$ cat src/rtl/trap_ctrl.sv
// trap_ctrl: writeback-stage trap/MRET/WFI sequencer driving CSR pulses and fetch redirects.
// Optional WFI sleep support is built when TRAP_CTRL_WFI_EN is defined.
module trap_ctrl (
    input  logic        clk,
    input  logic        rst,
    input  logic        wb_valid,
    input  logic [31:0] wb_pc,
    input  logic        exc_valid,
    input  logic [3:0]  exc_cause,
    input  logic        mret_req,
    input  logic        wfi_req,
    input  logic [2:0]  irq,
    input  logic        irq_wake,
    input  logic [31:0] trap_vector,
    input  logic [31:0] mret_vector,
    input  logic        redirect_ready,
    output logic        traped,
    output logic        mret,
    output logic [31:0] ecp,
    output logic [3:0]  trap_cause,
    output logic        interupt,
    output logic        retired,
    output logic        flush,
    output logic        stall,
    output logic        redirect_valid,
    output logic [31:0] redirect_pc
);
`ifdef TRAP_CTRL_WFI_EN
    typedef enum logic [1:0] {IDLE, REDIRECT, SLEEP} state_t;
`else
    typedef enum logic [1:0] {IDLE, REDIRECT} state_t;
`endif
    state_t      state, next_state;
    logic [31:0] next_pc;
    logic        take, is_irq;
    always_ff @(posedge clk or posedge rst) begin
        if (rst) begin
            state       <= IDLE;
            redirect_pc <= 32'h0;
        end else begin
            state       <= next_state;
            redirect_pc <= next_pc;
        end
    end
    // rst gates the accept path so outputs drop as soon as reset rises
    assign take   = (state == IDLE) && wb_valid && !rst;
    assign is_irq = |irq;
    always_comb begin
        next_state     = state;
        next_pc        = redirect_pc;
        traped         = 1'b0;
        mret           = 1'b0;
        retired        = 1'b0;
        flush          = 1'b0;
        ecp            = 32'h0;
        trap_cause     = 4'h0;
        interupt       = 1'b0;
        redirect_valid = (state == REDIRECT);
        stall          = (state != IDLE);
        if (take) begin
            if (is_irq || exc_valid) begin
                traped     = 1'b1;
                flush      = 1'b1;
                ecp        = wb_pc;
                interupt   = is_irq;
                trap_cause = is_irq ? (irq[2] ? 4'd11 : irq[0] ? 4'd3 : 4'd7) : exc_cause;
                next_pc    = trap_vector;
                next_state = REDIRECT;
            end else if (mret_req) begin
                mret       = 1'b1;
                retired    = 1'b1;
                flush      = 1'b1;
                next_pc    = mret_vector;
                next_state = REDIRECT;
`ifdef TRAP_CTRL_WFI_EN
            end else if (wfi_req) begin
                retired    = 1'b1;
                flush      = 1'b1;
                next_pc    = wb_pc + 32'd4;
                next_state = SLEEP;
`endif
            end else begin
                retired = 1'b1;
            end
        end
        if (state == REDIRECT && redirect_ready) next_state = IDLE;
`ifdef TRAP_CTRL_WFI_EN
        if (state == SLEEP && irq_wake) next_state = REDIRECT;
`endif
    end
endmodule

$ cat config.mk
export PLATFORM = asap7
export DESIGN_NAME = trap_ctrl
export DESIGN_NICKNAME = d
export VERILOG_FILES = /design/src/rtl/trap_ctrl.sv
export SDC_FILE = /design/constraint.sdc
export NUM_CORES = 1
export LEC_CHECK = 0
export ABC_CLOCK_PERIOD_IN_PS = 310
export BUFFER_PORTS_ARGS = -buffer_cell BUFx2_ASAP7_75t_R
export CELL_PAD_IN_SITES_DETAIL_PLACEMENT = 2
export CELL_PAD_IN_SITES_GLOBAL_PLACEMENT = 2
export CORE_MARGIN = 1
export CORE_UTILIZATION = 25
export CORNER = BC
export DETAILED_ROUTE_END_ITERATION = 10
export GPL_ROUTABILITY_DRIVEN = 0
export PLACE_DENSITY_LB_ADDON = 0.25
export SETUP_SLACK_MARGIN = 10.0
export SLEW_MARGIN = 15
export SYNTH_ARGS = -nofsm -noshare
export SYNTH_HDL_FRONTEND = slang
export SYNTH_SLANG_ARGS = --single-unit
$ cat constraint.sdc
# times in ps, capacitances in fF
create_clock -name clk -period 310 [get_ports clk]
set_input_delay 31 -clock clk [delete_from_list [all_inputs] [get_ports clk]]
set_output_delay 31 -clock clk [all_outputs]
set_load 1 [all_outputs]
$ cat asap7_excerpts/config.mk
# Excerpt of asap7/config.mk
# The design's config.mk overrides what is set with ?=.
export DONT_USE_CELLS          = *x1p*_ASAP7* *xp*_ASAP7*
export DONT_USE_CELLS          += SDF* ICG*
export IO_PLACER_H             ?= M4
export IO_PLACER_V             ?= M5
export PLACE_DENSITY ?= 0.60
export MIN_ROUTING_LAYER       ?= M2
export MIN_CLK_ROUTING_LAYER   ?= M4
export MAX_ROUTING_LAYER       ?= M7
$ cat asap7_excerpts/tech.lef
# Excerpt of asap7/lef/asap7_tech_1x_201209.lef
LAYER M2
  TYPE ROUTING ;
  DIRECTION HORIZONTAL ;
  WIDTH 0.018 ;
  PITCH 0.045 0.036 ;
END M2
LAYER M3
  TYPE ROUTING ;
  DIRECTION VERTICAL ;
  PITCH 0.036 ;
  WIDTH 0.018 ;
END M3
LAYER M4
  TYPE ROUTING ;
  DIRECTION HORIZONTAL ;
  PITCH 0.048 ;
  WIDTH 0.024 ;
END M4
LAYER M5
  TYPE ROUTING ;
  DIRECTION VERTICAL ;
  PITCH 0.048 ;
  WIDTH 0.024 ;
END M5
LAYER M6
  TYPE ROUTING ;
  DIRECTION HORIZONTAL ;
  PITCH 0.064 ;
  WIDTH 0.032 ;
END M6
LAYER M7
  TYPE ROUTING ;
  DIRECTION VERTICAL ;
  PITCH 0.064 ;
  WIDTH 0.032 ;
  TYPE ROUTING ;
  DIRECTION VERTICAL ;
END M7
# Excerpt of asap7/lef/asap7sc7p5t_28_R_1x_220121a.lef
SITE asap7sc7p5t
  CLASS CORE ;
  SIZE 0.054 BY 0.270 ;
END asap7sc7p5t
$ cat asap7_excerpts/setRC.tcl
# Excerpt of asap7/setRC.tcl
# Resistance in kohm and capacitance in fF, per um of wire. Final timing uses extracted values instead.
set_layer_rc -layer M2 -resistance 4.62311E-02 -capacitance 1.84542E-01
set_layer_rc -layer M3 -resistance 3.63251E-02 -capacitance 1.53955E-01
set_layer_rc -layer M4 -resistance 2.03083E-02 -capacitance 1.89434E-01
set_layer_rc -layer M5 -resistance 1.93005E-02 -capacitance 1.71593E-01
set_layer_rc -layer M6 -resistance 1.18619E-02 -capacitance 1.76146E-01
set_layer_rc -layer M7 -resistance 1.25311E-02 -capacitance 1.47030E-01
set_wire_rc -signal -resistance 3.23151E-02 -capacitance 1.73323E-01
set_wire_rc -clock -resistance 5.13971E-02 -capacitance 1.44549E-01
$ cat asap7_excerpts/cells.lib
/* Excerpt of the cell library that the flow read, with its values unchanged. It holds, for a
   selection of cell families, the type with the most instances after synthesis of run 1. It also
   covers part of the worst setup path after layout of run 1. Some of that path's arcs have their
   delay table, in full. Of an arc's conditions, only those that set its delay on the path are kept.
   Units and nominal conditions, the same in each file, are given once. Everything else is left out.
   */
/* asap7/lib/NLDM/asap7sc7p5t_AO_RVT_FF_nldm_211120.lib.gz */
library (asap7sc7p5t_AO_RVT_FF_nldm_211120) {
  delay_model : table_lookup;
  capacitive_load_unit (1,ff);
  leakage_power_unit : "1pW";
  time_unit : "1ps";
  voltage_unit : "1V";
  input_threshold_pct_fall : 50;
  input_threshold_pct_rise : 50;
  nom_temperature : 0;
  nom_voltage : 0.77;
  output_threshold_pct_fall : 50;
  output_threshold_pct_rise : 50;
  slew_lower_threshold_pct_fall : 10;
  slew_lower_threshold_pct_rise : 10;
  slew_upper_threshold_pct_fall : 90;
  slew_upper_threshold_pct_rise : 90;
  operating_conditions (PVT_0P77V_0C) {
    process : 1;
    temperature : 0;
    voltage : 0.77;
  }
  cell (AOI22x1_ASAP7_75t_R) {
    area : 0.1458;
    leakage_power () {
      value : 122.703;
    }
    pin (Y) {
      direction : output;
      function : "(!A1 * !B1) + (!A1 * !B2) + (!A2 * !B1) + (!A2 * !B2)";
    }
    pin (A1) {
      direction : input;
      capacitance : 1.19891;
    }
    pin (A2) {
      direction : input;
      capacitance : 1.33496;
    }
    pin (B1) {
      direction : input;
      capacitance : 1.10319;
    }
    pin (B2) {
      direction : input;
      capacitance : 1.24856;
    }
  }
}
/* asap7/lib/NLDM/asap7sc7p5t_INVBUF_RVT_FF_nldm_220122.lib.gz */
library (asap7sc7p5t_INVBUF_RVT_FF_nldm_211120) {
  cell (INVx1_ASAP7_75t_R) {
    area : 0.04374;
    leakage_power () {
      value : 32.6162;
    }
    pin (Y) {
      direction : output;
      function : "!A";
    }
    pin (A) {
      direction : input;
      capacitance : 0.683716;
    }
  }
}
/* asap7/lib/NLDM/asap7sc7p5t_OA_RVT_FF_nldm_211120.lib.gz */
library (asap7sc7p5t_OA_RVT_FF_nldm_211120) {
  lu_table_template (delay_template_7x7_x1) {
    variable_1 : input_net_transition;
    variable_2 : total_output_net_capacitance;
  }
  cell (OA21x2_ASAP7_75t_R) {
    area : 0.10206;
    pin (Y) {
      direction : output;
      function : "(A1 * B) + (A2 * B)";
      timing () {
        related_pin : "B";
        timing_sense : positive_unate;
        timing_type : combinational;
        when : "(A1 * !A2)";
        cell_rise (delay_template_7x7_x1) {
          index_1 ("5, 10, 20, 40, 80, 160, 320");
          index_2 ("1.44, 2.88, 5.76, 11.52, 23.04, 46.08, 92.16");
          values ( \
            "16.2206, 18.7715, 23.1502, 31.1067, 46.4611, 76.8978, 137.659", \
            "17.1387, 19.688, 24.067, 32.0298, 47.3849, 77.8255, 138.587", \
            "18.9316, 21.4773, 25.8598, 33.8223, 49.1643, 79.6105, 140.368", \
            "21.713, 24.3251, 28.7729, 36.8195, 52.1936, 82.6403, 143.418", \
            "25.7161, 28.3808, 32.8934, 40.9589, 56.4464, 86.9932, 147.727", \
            "31.0501, 33.8855, 38.5195, 46.6284, 62.1785, 92.6434, 153.608", \
            "37.5161, 40.666, 45.6937, 54.1401, 69.7116, 100.244, 161.192" \
          );
        }
      }
    }
    pin (A1) {
      direction : input;
      capacitance : 0.618357;
    }
    pin (A2) {
      direction : input;
      capacitance : 0.64849;
    }
    pin (B) {
      direction : input;
      capacitance : 0.636321;
    }
  }
}
/* asap7/lib/NLDM/asap7sc7p5t_SIMPLE_RVT_FF_nldm_211120.lib.gz */
library (asap7sc7p5t_SIMPLE_RVT_FF_nldm_250407) {
  lu_table_template (delay_template_7x7) {
    variable_1 : input_net_transition;
    variable_2 : total_output_net_capacitance;
  }
  cell (AND3x1_ASAP7_75t_R) {
    area : 0.08748;
    cell_leakage_power : 64.4823;
    leakage_power () {
      value : 64.4823;
    }
    pin (Y) {
      direction : output;
      function : "(A * B * C)";
      timing () {
        related_pin : "A";
        timing_sense : positive_unate;
        timing_type : combinational;
        cell_rise (delay_template_7x7) {
          index_1 ("5, 10, 20, 40, 80, 160, 320");
          index_2 ("0.72, 1.44, 2.88, 5.76, 11.52, 23.04, 46.08");
          values ( \
            "16.0344, 18.6404, 23.0903, 31.0843, 46.3355, 76.5464, 136.823", \
            "17.3127, 19.9042, 24.3472, 32.3537, 47.6155, 77.8285, 138.107", \
            "19.8466, 22.4517, 26.9087, 34.9106, 50.1874, 80.3965, 140.697", \
            "23.2598, 25.891, 30.4629, 38.6268, 53.9673, 84.1819, 144.492", \
            "28.0943, 30.7526, 35.2763, 43.4149, 58.9087, 89.3045, 149.595", \
            "34.8629, 37.6854, 42.2992, 50.426, 65.7889, 96.2693, 156.899", \
            "44.3464, 47.5245, 52.4611, 60.7998, 76.2058, 106.644, 167.15" \
          );
        }
      }
    }
    pin (A) {
      direction : input;
      capacitance : 0.653322;
    }
    pin (B) {
      direction : input;
      capacitance : 0.612447;
    }
    pin (C) {
      direction : input;
      capacitance : 0.645417;
    }
  }
}
/* asap7/lib/NLDM/asap7sc7p5t_SEQ_RVT_FF_nldm_220123.lib */
library (asap7sc7p5t_SEQ_RVT_FF_nldm_220123) {
  cell (DFFASRHQNx1_ASAP7_75t_R) {
    area : 0.37908;
    leakage_power () {
      value : 190.671;
    }
    pin (QN) {
      direction : output;
      function : "IQN";
    }
    pin (CLK) {
      direction : input;
      capacitance : 0.503152;
    }
    pin (D) {
      direction : input;
      capacitance : 0.623429;
    }
    pin (RESETN) {
      direction : input;
      capacitance : 0.802909;
    }
    pin (SETN) {
      direction : input;
      capacitance : 1.16446;
    }
    ff (IQN,IQNN) {
      clear : "!SETN";
      clocked_on : "CLK";
      next_state : "!D";
      preset : "!RESETN";
    }
  }
}
==> Cells and area after synthesis of run 1, for the excerpt's cell types <==
{ "synth_cells_by_type": {"columns": ["lib_cell", "n", "area_um2"], "rows": [
  ["INVx1", 37, 1.618],
  ["DFFASRHQNx1", 33, 12.510],
  ["AND3x1", 33, 2.887],
  ["AOI22x1", 32, 4.666],
  ["OA21x2", 1, 0.102],
  ["other types (15)", 75, 9.010],
  ["all cells", 211, 30.793]
]} }

==> Slew, load and delay along the final worst setup path of run 1 <==
With extracted wires. A load is pins plus wire; the timer also models wire resistance, so a delay can differ from the table's value at that load.
{ "layout_launch": {"path_type": "flip-flop to output port", "launch_clock_arrival_ps": 40.6} }
{ "layout_path_arcs": {"columns": ["lib_cell", "arc", "edges", "input_wire_delay_ps", "input_slew_ps", "fanout", "output_load_fF", "cell_delay_ps"], "rows": [
  ["DFFASRHQNx1", "CLK to QN", "rise to rise", 0.0, 14.9, 2, 1.53, 43.7],
  ["AND3x1", "A to Y", "rise to rise", 0.1, 19.0, 1, 1.43, 22.1],
  ["BUFx6f", "A to Y", "rise to rise", 0.1, 13.4, 37, 26.82, 18.5],
  ["OA21x2", "B to Y", "rise to rise", 14.4, 54.0, 14, 19.72, 47.7],
  ["BUFx2", "A to Y", "rise to rise", 3.6, 67.3, 1, 1.20, 23.7]
]} }
{ "layout_capture": {"arrival_ps": 214.6, "required_time_ps": 279.0, "slack_ps": 64.4} }

==> flow_summary.json, run 1 <==
{
  "run_status": "complete, no violations",
  "critPathLaunchType": "flop",
  "fin_cells": 498,
  "drive_above_1_share_pct": 50.2,
  "drtIter0Drc": 67,
  "fmax_mhz": 4070,
  "endpoint_kind": "output pin",
  "final_common_cell": "BUFx2",
  "dp_hpwl_um": 818,
  "slew_violations": 0,
  "p_leak_nw": 21.4,
  "cts_tree": "done",
  "arrival_ps": 215,
  "drt_wl_total_um": 1010,
  "cts_inserted_buffers": 5,
  "synth_area_um2": 30.8,
  "cts_htree_levels": 2,
  "slew_headroom_pct": 57.5,
  "finClkSkew_ps": 1.90,
  "cp.required_ps": 279,
  "cts_resized": 0,
  "dieArea_um2": 172,
  "grt_pass1_wl_um": 1540,
  "clk_latency_ps": 41,
  "num_vias": 2984,
  "placed_cell_area_um2": 46.0,
  "ys_ff_latch": 33,
  "drtAntennaViolNets": 0,
  "min_period_over_period_pct": 79.2,
  "syn_to_final_growth_pct": 52.2,
  "io_buffers": 183,
  "maxCapViolCount": 0,
  "final_cell_mix": "BUFx2 (185), INVx1 (37), AND3x1 (33), DFFASRHQNx1 (33), TIEHIx1 (33)",
  "cts_num_sinks": 33,
  "grt_pass1_vias": 3162,
  "pwr_density_cell_mw_per_mm2": 10800,
  "nets": 528,
  "setup_viol": 0,
  "die_w_um": 13.1,
  "gr-total-overflow": 0,
  "total_power_mw": 0.507,
  "hold_viol_final": 0,
  "synth_cell_types": 20,
  "tightest_slew_ps": 136,
  "die_h_um": 13.1,
  "drt_first_pass_iters": 3,
  "postSynthCellCount": 211,
  "path_class": "reg2out",
  "fin_setup_tns_ps": 0,
  "syn_area_per_cell_um2": 0.146,
  "seq_area_frac_synth_pct": 40.6,
  "core_area_um2": 120,
  "vias_per_cell": 5.99,
  "routedWlPerCell_um": 2.03,
  "cts-root-buf": "BUFx4",
  "drc_errors": 0,
  "dp_cells": 489,
  "ir_drop_mv": 3.50,
  "initial_core_util_pct": 25.8,
  "pin_count": 186,
  "grt_setup_unrepaired": "no",
  "num_antenna_cells": 0,
  "grt_max_degree": 39,
  "core.rowCount": 40,
  "cts.path.max_buffers": 2,
  "period_minus_slack_ps": 246,
  "design_area_um2": 46.9,
  "clk_pin_slew_ps": 17,
  "hold_class": "in2reg",
  "critPathMaxFanout": 37,
  "track_usage_pct": 7.14,
  "final_util_pct": 39.2,
  "yosysWarnings": 1
}
layout make-up:
type	count	area [µm²]
flip-flops and latches	33	12.5
multi-input cells	115	13.9
tie cells	33	1.44
repair buffers	191	14.1
clock buffers	7	0.758
fillers	802	72.7
well taps	80	2.33
clock inverters	1	0.0729
inverters	38	1.69
synth_stat cells:
master	n	area (µm²)
AO21x1	4	0.350
AND2x2	6	0.525
AOI22x1	32	4.67
BUFx4f	2	0.233
BUFx2	11	0.802
OR4x1	1	0.102
OA21x2	1	0.102
OA211x2	1	0.117
BUFx12f	3	0.787
NOR2x1	2	0.175
AND3x1	33	2.89
INVx1	37	1.62
BUFx3	6	0.525
DFFASRHQNx1	33	12.5
INVx3	1	0.0729
TIEHIx1	1	0.0437
OAI22x1	32	4.67
OR3x1	2	0.175
NOR2x2	1	0.146
BUFx6f	2	0.292
metal layers:
| layer | vias up | wire [µm] | track usage [%] |
|---|---|---|---|
| M7 | - | 0 | 0 |
| M6 | 0 | 0 | 0 |
| M5 | 0 | 96 | 4.06 |
| M4 | 96 | 175 | 6.04 |
| M3 | 237 | 410 | 12.4 |
| M2 | 1531 | 330 | 13.3 |
| M1 | 1120 | - | - |
metrics by stage:
stage / hold slack, ps / setup WS, ps
after detailed placement: 38.8 / 81.4
after floorplan: 30.9 / 129
after CTS: 0.425 / 72.2
final: 1.14 / 64.4
after global routing: 0.0947 / 63.4
after global placement: 38.2 / 84.2
path summary, 6_finish.rpt:
check	start	end	slack, ps	cells after the start
hold reg to reg	redirect_pc[3]	redirect_pc[3]	39	1
hold / removal	trap_vector[24]	redirect_pc[24]	1	3
setup reg to reg	state[0]	redirect_pc[26]	105	5
min in group asynchronous	rst	state[0]	18	3
max in group asynchronous	rst	redirect_pc[13]	274	3
setup / recovery	state[0]	flush	64	4
critical path: stages (launching register included):
cell	delay [ps]
DFFASRHQNx1	44
AND3x1	22
BUFx6f	18
OA21x2	48
BUFx2	24
power breakdown:
part / switching (mW) / internal, mW / total (mW)
Combinational: 0.0882 / 0.0992 / 0.187
Clock: 0.0550 / 0.0587 / 0.114
Sequential: 0.0267 / 0.179 / 0.206
state kept, by name, summed over array words and instances, names as in the netlist:
signal and count:
state 1, redirect_pc 32
what timing repair did:
action                                 4_1_cts  5_1_grt
endpoints found under the hold margin        0        1
hold buffers                                 0        1
setup buffers                                0        0
logic make-up (layout without fill, tap and decap cells):
kind of cell           after synthesis  after routing  share of synthesized area (%)
and+or+nand+nor                     45             45                           13.0
other                                1             33                          0.142
DFF                                 33             33                           40.6
AOI/OAI and AO/OA                   70             70                           32.1
buffers and inverters               62            237                           14.1
No activity file was read; power rests on OpenSTA's default activity.
==> run 2: changes to the inputs <==
--- a/config.mk
+++ b/config.mk
@@ -5,12 +5,12 @@
 export SDC_FILE = /design/constraint.sdc
 export NUM_CORES = 1
 export LEC_CHECK = 0
-export ABC_CLOCK_PERIOD_IN_PS = 310
+export ABC_CLOCK_PERIOD_IN_PS = 224
 export BUFFER_PORTS_ARGS = -buffer_cell BUFx2_ASAP7_75t_R
 export CELL_PAD_IN_SITES_DETAIL_PLACEMENT = 2
 export CELL_PAD_IN_SITES_GLOBAL_PLACEMENT = 2
 export CORE_MARGIN = 1
-export CORE_UTILIZATION = 25
+export CORE_UTILIZATION = 21
 export CORNER = BC
 export DETAILED_ROUTE_END_ITERATION = 10
 export GPL_ROUTABILITY_DRIVEN = 0
==> constraint.sdc (replaced) <==
# times in ps, capacitances in fF
create_clock -name clk -period 224 [get_ports clk]
set_input_delay 22.4 -clock clk [delete_from_list [all_inputs] [get_ports clk]]
set_output_delay 22.4 -clock clk [all_outputs]
set_load 1 [all_outputs]
==> run 2 against run 1 <==
Net effect:
- sequential power is 38% higher
- cell count is 15% higher
- utilization is 2.7 points lower
- die area is 16% higher
- global-route usage is 0.063 points lower
- clock skew is 0.80 ps lower
==> flow_summary.json, run 2 (synthesis gave the netlist of run 1 again) <==
{
  "largest_registers": "redirect_pc (32), state (1)",
  "largest_reg_flops": 32,
  "slew_headroom_pct": 73.8,
  "num_antenna_cells": 0,
  "slowest_delay_ps": 44,
  "pwr_density_cell_mw_per_mm2": 14000,
  "period_minus_slack_ps": 201,
  "initial_core_util_pct": 21.5,
  "tightest_slew_ps": 83.8,
  "fin_setup_tns_ps": 0,
  "final_cell_mix": "BUFx2 (248), INVx1 (37), DFFASRHQNx1 (33), TIEHIx1 (33)",
  "maxCapViolCount": 0,
  "drc_errors": 0,
  "nets": 597,
  "cts_inserted_buffers": 5,
  "total_power_mw": 0.731,
  "dp_hpwl_um": 870,
  "min_period_over_period_pct": 89.7,
  "finClkSkew_ps": 1.10,
  "critPathMaxFanout": 17,
  "pin_count": 186,
  "cp.required_ps": 202,
  "die_w_um": 14.1,
  "ir_drop_mv": 3.22,
  "syn_to_final_growth_pct": 69.7,
  "regMostFlops": "redirect_pc",
  "run_status": "complete, no violations",
  "grt_pass1_wl_um": 1780,
  "arrival_ps": 178,
  "whs_ps": 5.63,
  "crit_chain": "AND3x2 > BUFx3 > AND3x1 > BUFx2",
  "timing.rr.start": "state[0]",
  "setup_viol": 0,
  "cts-root-buf": "BUFx4",
  "num_vias": 3322,
  "cts_num_sinks": 33,
  "fmax_mhz": 4980,
  "hold_start": "mret_vector[28]",
  "endpoint_kind": "output pin",
  "drive_above_1_share_pct": 57.3,
  "cts.path.max_buffers": 2,
  "core.rowCount": 44,
  "grt_setup_unrepaired": "no",
  "cts_htree_levels": 2,
  "placed_cell_area_um2": 46.8,
  "hold_class": "in2reg",
  "grt_max_degree": 49,
  "die_h_um": 14.1,
  "design_area_um2": 52.3,
  "hold_viol_final": 0,
  "routedWlPerCell_um": 1.99,
  "startpoint": "state[0]",
  "dieArea_um2": 199,
  "critPathLaunchType": "flop",
  "core_area_um2": 143,
  "clk_latency_ps": 40,
  "path_class": "reg2out",
  "grt_pass1_vias": 3537,
  "cts_tree": "done",
  "final_util_pct": 36.5,
  "track_usage_pct": 7.08,
  "drtAntennaViolNets": 0,
  "final_common_cell": "BUFx2",
  "io_buffers": 183,
  "drtIter0Drc": 38,
  "vias_per_cell": 5.80,
  "drt_first_pass_iters": 4,
  "p_leak_nw": 24.9,
  "gr-total-overflow": 0,
  "slew_violations": 0,
  "cp_slowest_cell": "DFFASRHQNx1",
  "drt_wl_total_um": 1140,
  "clk_pin_slew_ps": 15
}
==> run 2: layout make-up <==
class,instances,area (µm²)
Tap cell,88,2.57
Sequential cell,33,12.5
Fill cell,942,90.8
Clock buffer,6,0.744
Timing Repair Buffer,260,19.4
Multi-Input combinational cell,115,13.9
Inverter,38,1.69
Tie cell,33,1.44
==> run 2: report_power, final <==
| group | total (mW) | switching (mW) | leakage (nW) | internal (mW) |
|---|---|---|---|---|
| Sequential | 0.285 | 0.0370 | 3.78 | 0.248 |
| Combinational | 0.290 | 0.131 | 20.5 | 0.159 |
| Clock | 0.156 | 0.0726 | 0.609 | 0.0835 |
| Total | 0.731 | 0.240 | 24.9 | 0.491 |
==> run 2: final timing paths <==
| kind | end | cells past startpoint | slack (ps) |
|---|---|---|---|
| worst max register to register | redirect_pc[0] | 4 | 59 |
| worst min register to register | redirect_pc[19] | 1 | 39 |
| min in group asynchronous | redirect_pc[28] | 3 | 7 |
| max in group asynchronous | redirect_pc[22] | 3 | 193 |
| worst max-delay path | ecp[9] | 4 | 23 |
| worst min-delay path | redirect_pc[28] | 4 | 6 |
==> run 2: worst max-delay path: cells and delay by family, from the launching register on <==
family | cells | cell delay, ps
buffers and inverters | 2 | 41
flip-flops | 1 | 44
AND/OR/NAND/NOR | 2 | 53
==> run 2: layer usage <==
| metal | wire (µm) | GRT usage (%) | vias to the layer above |
|---|---|---|---|
| M7 | 0 | 0 | - |
| M4 | 141 | 4.15 | 100 |
| M5 | 98 | 3.65 | 0 |
| M2 | 397 | 13.6 | 1718 |
| M1 | - | - | 1256 |
| M6 | 0 | 0 | 0 |
| M3 | 502 | 13.5 | 248 |
==> run 2: what timing repair did <==
action	in CTS	in global routing
endpoints found under the hold margin	33	0
hold buffers	65	0
endpoints found under the setup margin	0	8
resized for setup	0	1
setup buffers	0	0
==> run 2: through the flow <==
step	cells	setup slack, ps
6_report	573	23.2
5_1_grt	573	15.4
4_1_cts	573	14.9
2_1_floorplan	243	59.9
3_3_place_gp	502	39.1
3_5_place_dp	502	34.5
==> run 3: changes to the inputs <==
--- a/config.mk
+++ b/config.mk
@@ -7,10 +7,8 @@
 export LEC_CHECK = 0
 export ABC_CLOCK_PERIOD_IN_PS = 224
 export BUFFER_PORTS_ARGS = -buffer_cell BUFx2_ASAP7_75t_R
-export CELL_PAD_IN_SITES_DETAIL_PLACEMENT = 2
-export CELL_PAD_IN_SITES_GLOBAL_PLACEMENT = 2
 export CORE_MARGIN = 1
-export CORE_UTILIZATION = 21
+export CORE_UTILIZATION = 38
 export CORNER = BC
 export DETAILED_ROUTE_END_ITERATION = 10
 export GPL_ROUTABILITY_DRIVEN = 0
==> run 3 against run 2 <==
Net effect:
- non-clock buffer count is 5 higher
- register-to-register slack hardly changed
- combinational power hardly changed
- flip-flop and latch count stayed put
- critical path type unchanged
- critical endpoint is now ecp[29]
==> flow_summary.json, run 3 (synthesis gave the netlist of run 1 again) <==
{
  "worstHoldEndpoint": "redirect_pc[11]",
  "die_h_um": 11.0,
  "syn_to_final_growth_pct": 68.6,
  "placed_cell_area_um2": 46.0,
  "cp_slowest_cell": "DFFASRHQNx1",
  "drtAntennaViolNets": 0,
  "grt_pass1_vias": 3361,
  "routedWlPerCell_um": 1.67,
  "largest_reg_flops": 32,
  "min_period_over_period_pct": 90.9,
  "nets": 602,
  "r2r_end": "redirect_pc[31]",
  "r2r_cells": 5,
  "pin_count": 186,
  "final_cell_mix": "BUFx2 (254), INVx1 (37), AND3x1 (33), DFFASRHQNx1 (33), TIEHIx1 (33)",
  "cts_inserted_buffers": 5,
  "drc_errors": 0,
  "clk_pin_slew_ps": 24,
  "crit_chain": "AND3x1 > BUFx6f > AND3x1 > BUFx2",
  "pwr_density_cell_mw_per_mm2": 13600,
  "num_antenna_cells": 0,
  "hold_class": "in2reg",
  "path_class": "reg2out",
  "path_buf_inv": 2,
  "cts_tree": "done",
  "cp_common_cell": "AND3x1",
  "gr-total-overflow": 0,
  "die_w_um": 11.0,
  "tightest_slew_ps": 84.6,
  "r2r_slack_ps": 59,
  "arrival_ps": 181,
  "io_buffers": 183,
  "drt_first_pass_iters": 4,
  "core_area_um2": 79.9,
  "setup_viol": 0,
  "cts-root-buf": "BUFx2",
  "p_leak_nw": 25.0,
  "clk_latency_ps": 37,
  "fmax_mhz": 4910,
  "grt_pass1_wl_um": 1480,
  "fillers": 456,
  "maxCapViolCount": 0,
  "vias_per_cell": 5.79,
  "largest_registers": "redirect_pc (32), state (1)",
  "total_power_mw": 0.707,
  "slew_violations": 0,
  "drtIter0Drc": 61,
  "dieArea_um2": 121,
  "drive_above_1_share_pct": 57.7,
  "slew_headroom_pct": 73.6,
  "cts_htree_levels": 2,
  "critPathMaxFanout": 32,
  "hold_viol_final": 0,
  "final_util_pct": 65.0,
  "run_status": "complete, no violations",
  "critPathTopFamily": "simple AND/OR/NAND/NOR gates",
  "cts.path.max_buffers": 2,
  "fin_setup_tns_ps": 0,
  "drt_wl_total_um": 930,
  "period_minus_slack_ps": 204,
  "holdPathStages": 4,
  "hold_start": "mret_vector[11]",
  "slowest_delay_ps": 46,
  "grt_max_degree": 40,
  "ir_drop_mv": 3.46,
  "endpoint_kind": "output pin",
  "timing.rr.start": "state[0]",
  "initial_core_util_pct": 38.6,
  "finClkSkew_ps": 2.72,
  "num_vias": 3231,
  "critPathLaunchType": "flop",
  "whs_ps": 7.11,
  "final_common_cell": "BUFx2",
  "track_usage_pct": 9.31,
  "cts_num_sinks": 33,
  "design_area_um2": 51.9,
  "core.rowCount": 33,
  "regMostFlops": "redirect_pc",
  "dp_hpwl_um": 709,
  "grt_setup_unrepaired": "no",
  "cp.required_ps": 202
}
-- run 3: cell types whose count changed in the layout (fill, tap and decap cells not counted) --
cell and change:
BUFx2 +6, INVx3 +1, BUFx3 +6, BUFx8 +1, BUFx12 -1, AND3x2 -1, BUFx6f -1, BUFx4 -5
AND3x1 +1
-- run 3: cell type report --
cell class | instances | area [µm²] | share of cell area [%]
Timing Repair Buffer | 265 | 19.7 | 38.0
Tie cell | 33 | 1.44 | 2.78
Tap cell | 66 | 1.92 | 3.71
Inverter | 38 | 1.69 | 3.26
Multi-Input combinational cell | 115 | 13.9 | 26.8
Clock inverter | 1 | 0.0729 | 0.140
Clock buffer | 7 | 0.612 | 1.18
Sequential cell | 33 | 12.5 | 24.1
-- run 3: timing repair --
item,4_1_cts,5_1_grt
gates resized for setup,0,3
endpoints found under the hold margin,33,0
hold buffers,65,0
setup endpoints to repair,0,33
setup buffers,0,5
-- run 3: through the flow --
stage | instances | setup slack (ps)
global placement | 480 | 41.6
finish | 558 | 20.4
detailed placement | 480 | 40.3
floorplan | 243 | 59.9
CTS | 553 | 10.9
global route | 558 | 14.2
-- run 3: worst min-delay path, cell delays in order --
cell and delay, ps:
BUFx2 11, AOI22x1 7, BUFx2 13, OAI22x1 6
-- run 3: metal layers --
metal  track usage (%)  wire length, µm
M5                5.49               95
M4                4.86              129
M2                17.8              281
M3                17.9              423
M7                   0                0
M6                   0                0
-- run 3: worst max-delay path by stage --
stage | startpoint | end | slack [ps] | depth (start not counted)
global placement | irq[1] | ecp[4] | 42 | 5
finish | state[0] | ecp[29] | 20 | 4
detailed placement | irq[1] | ecp[6] | 40 | 5
floorplan | rst | flush | 60 | 6
global route | state[0] | ecp[29] | 14 | 4
CTS | state[0] | ecp[27] | 11 | 4
-- run 3: power by group --
part | internal (mW) | total, mW | switching (mW) | leakage, nW
registers | 0.247 | 0.284 | 0.0372 | 3.78
clock network | 0.0581 | 0.134 | 0.0754 | 0.462
logic | 0.162 | 0.290 | 0.128 | 20.8
total | 0.467 | 0.707 | 0.240 | 25.0
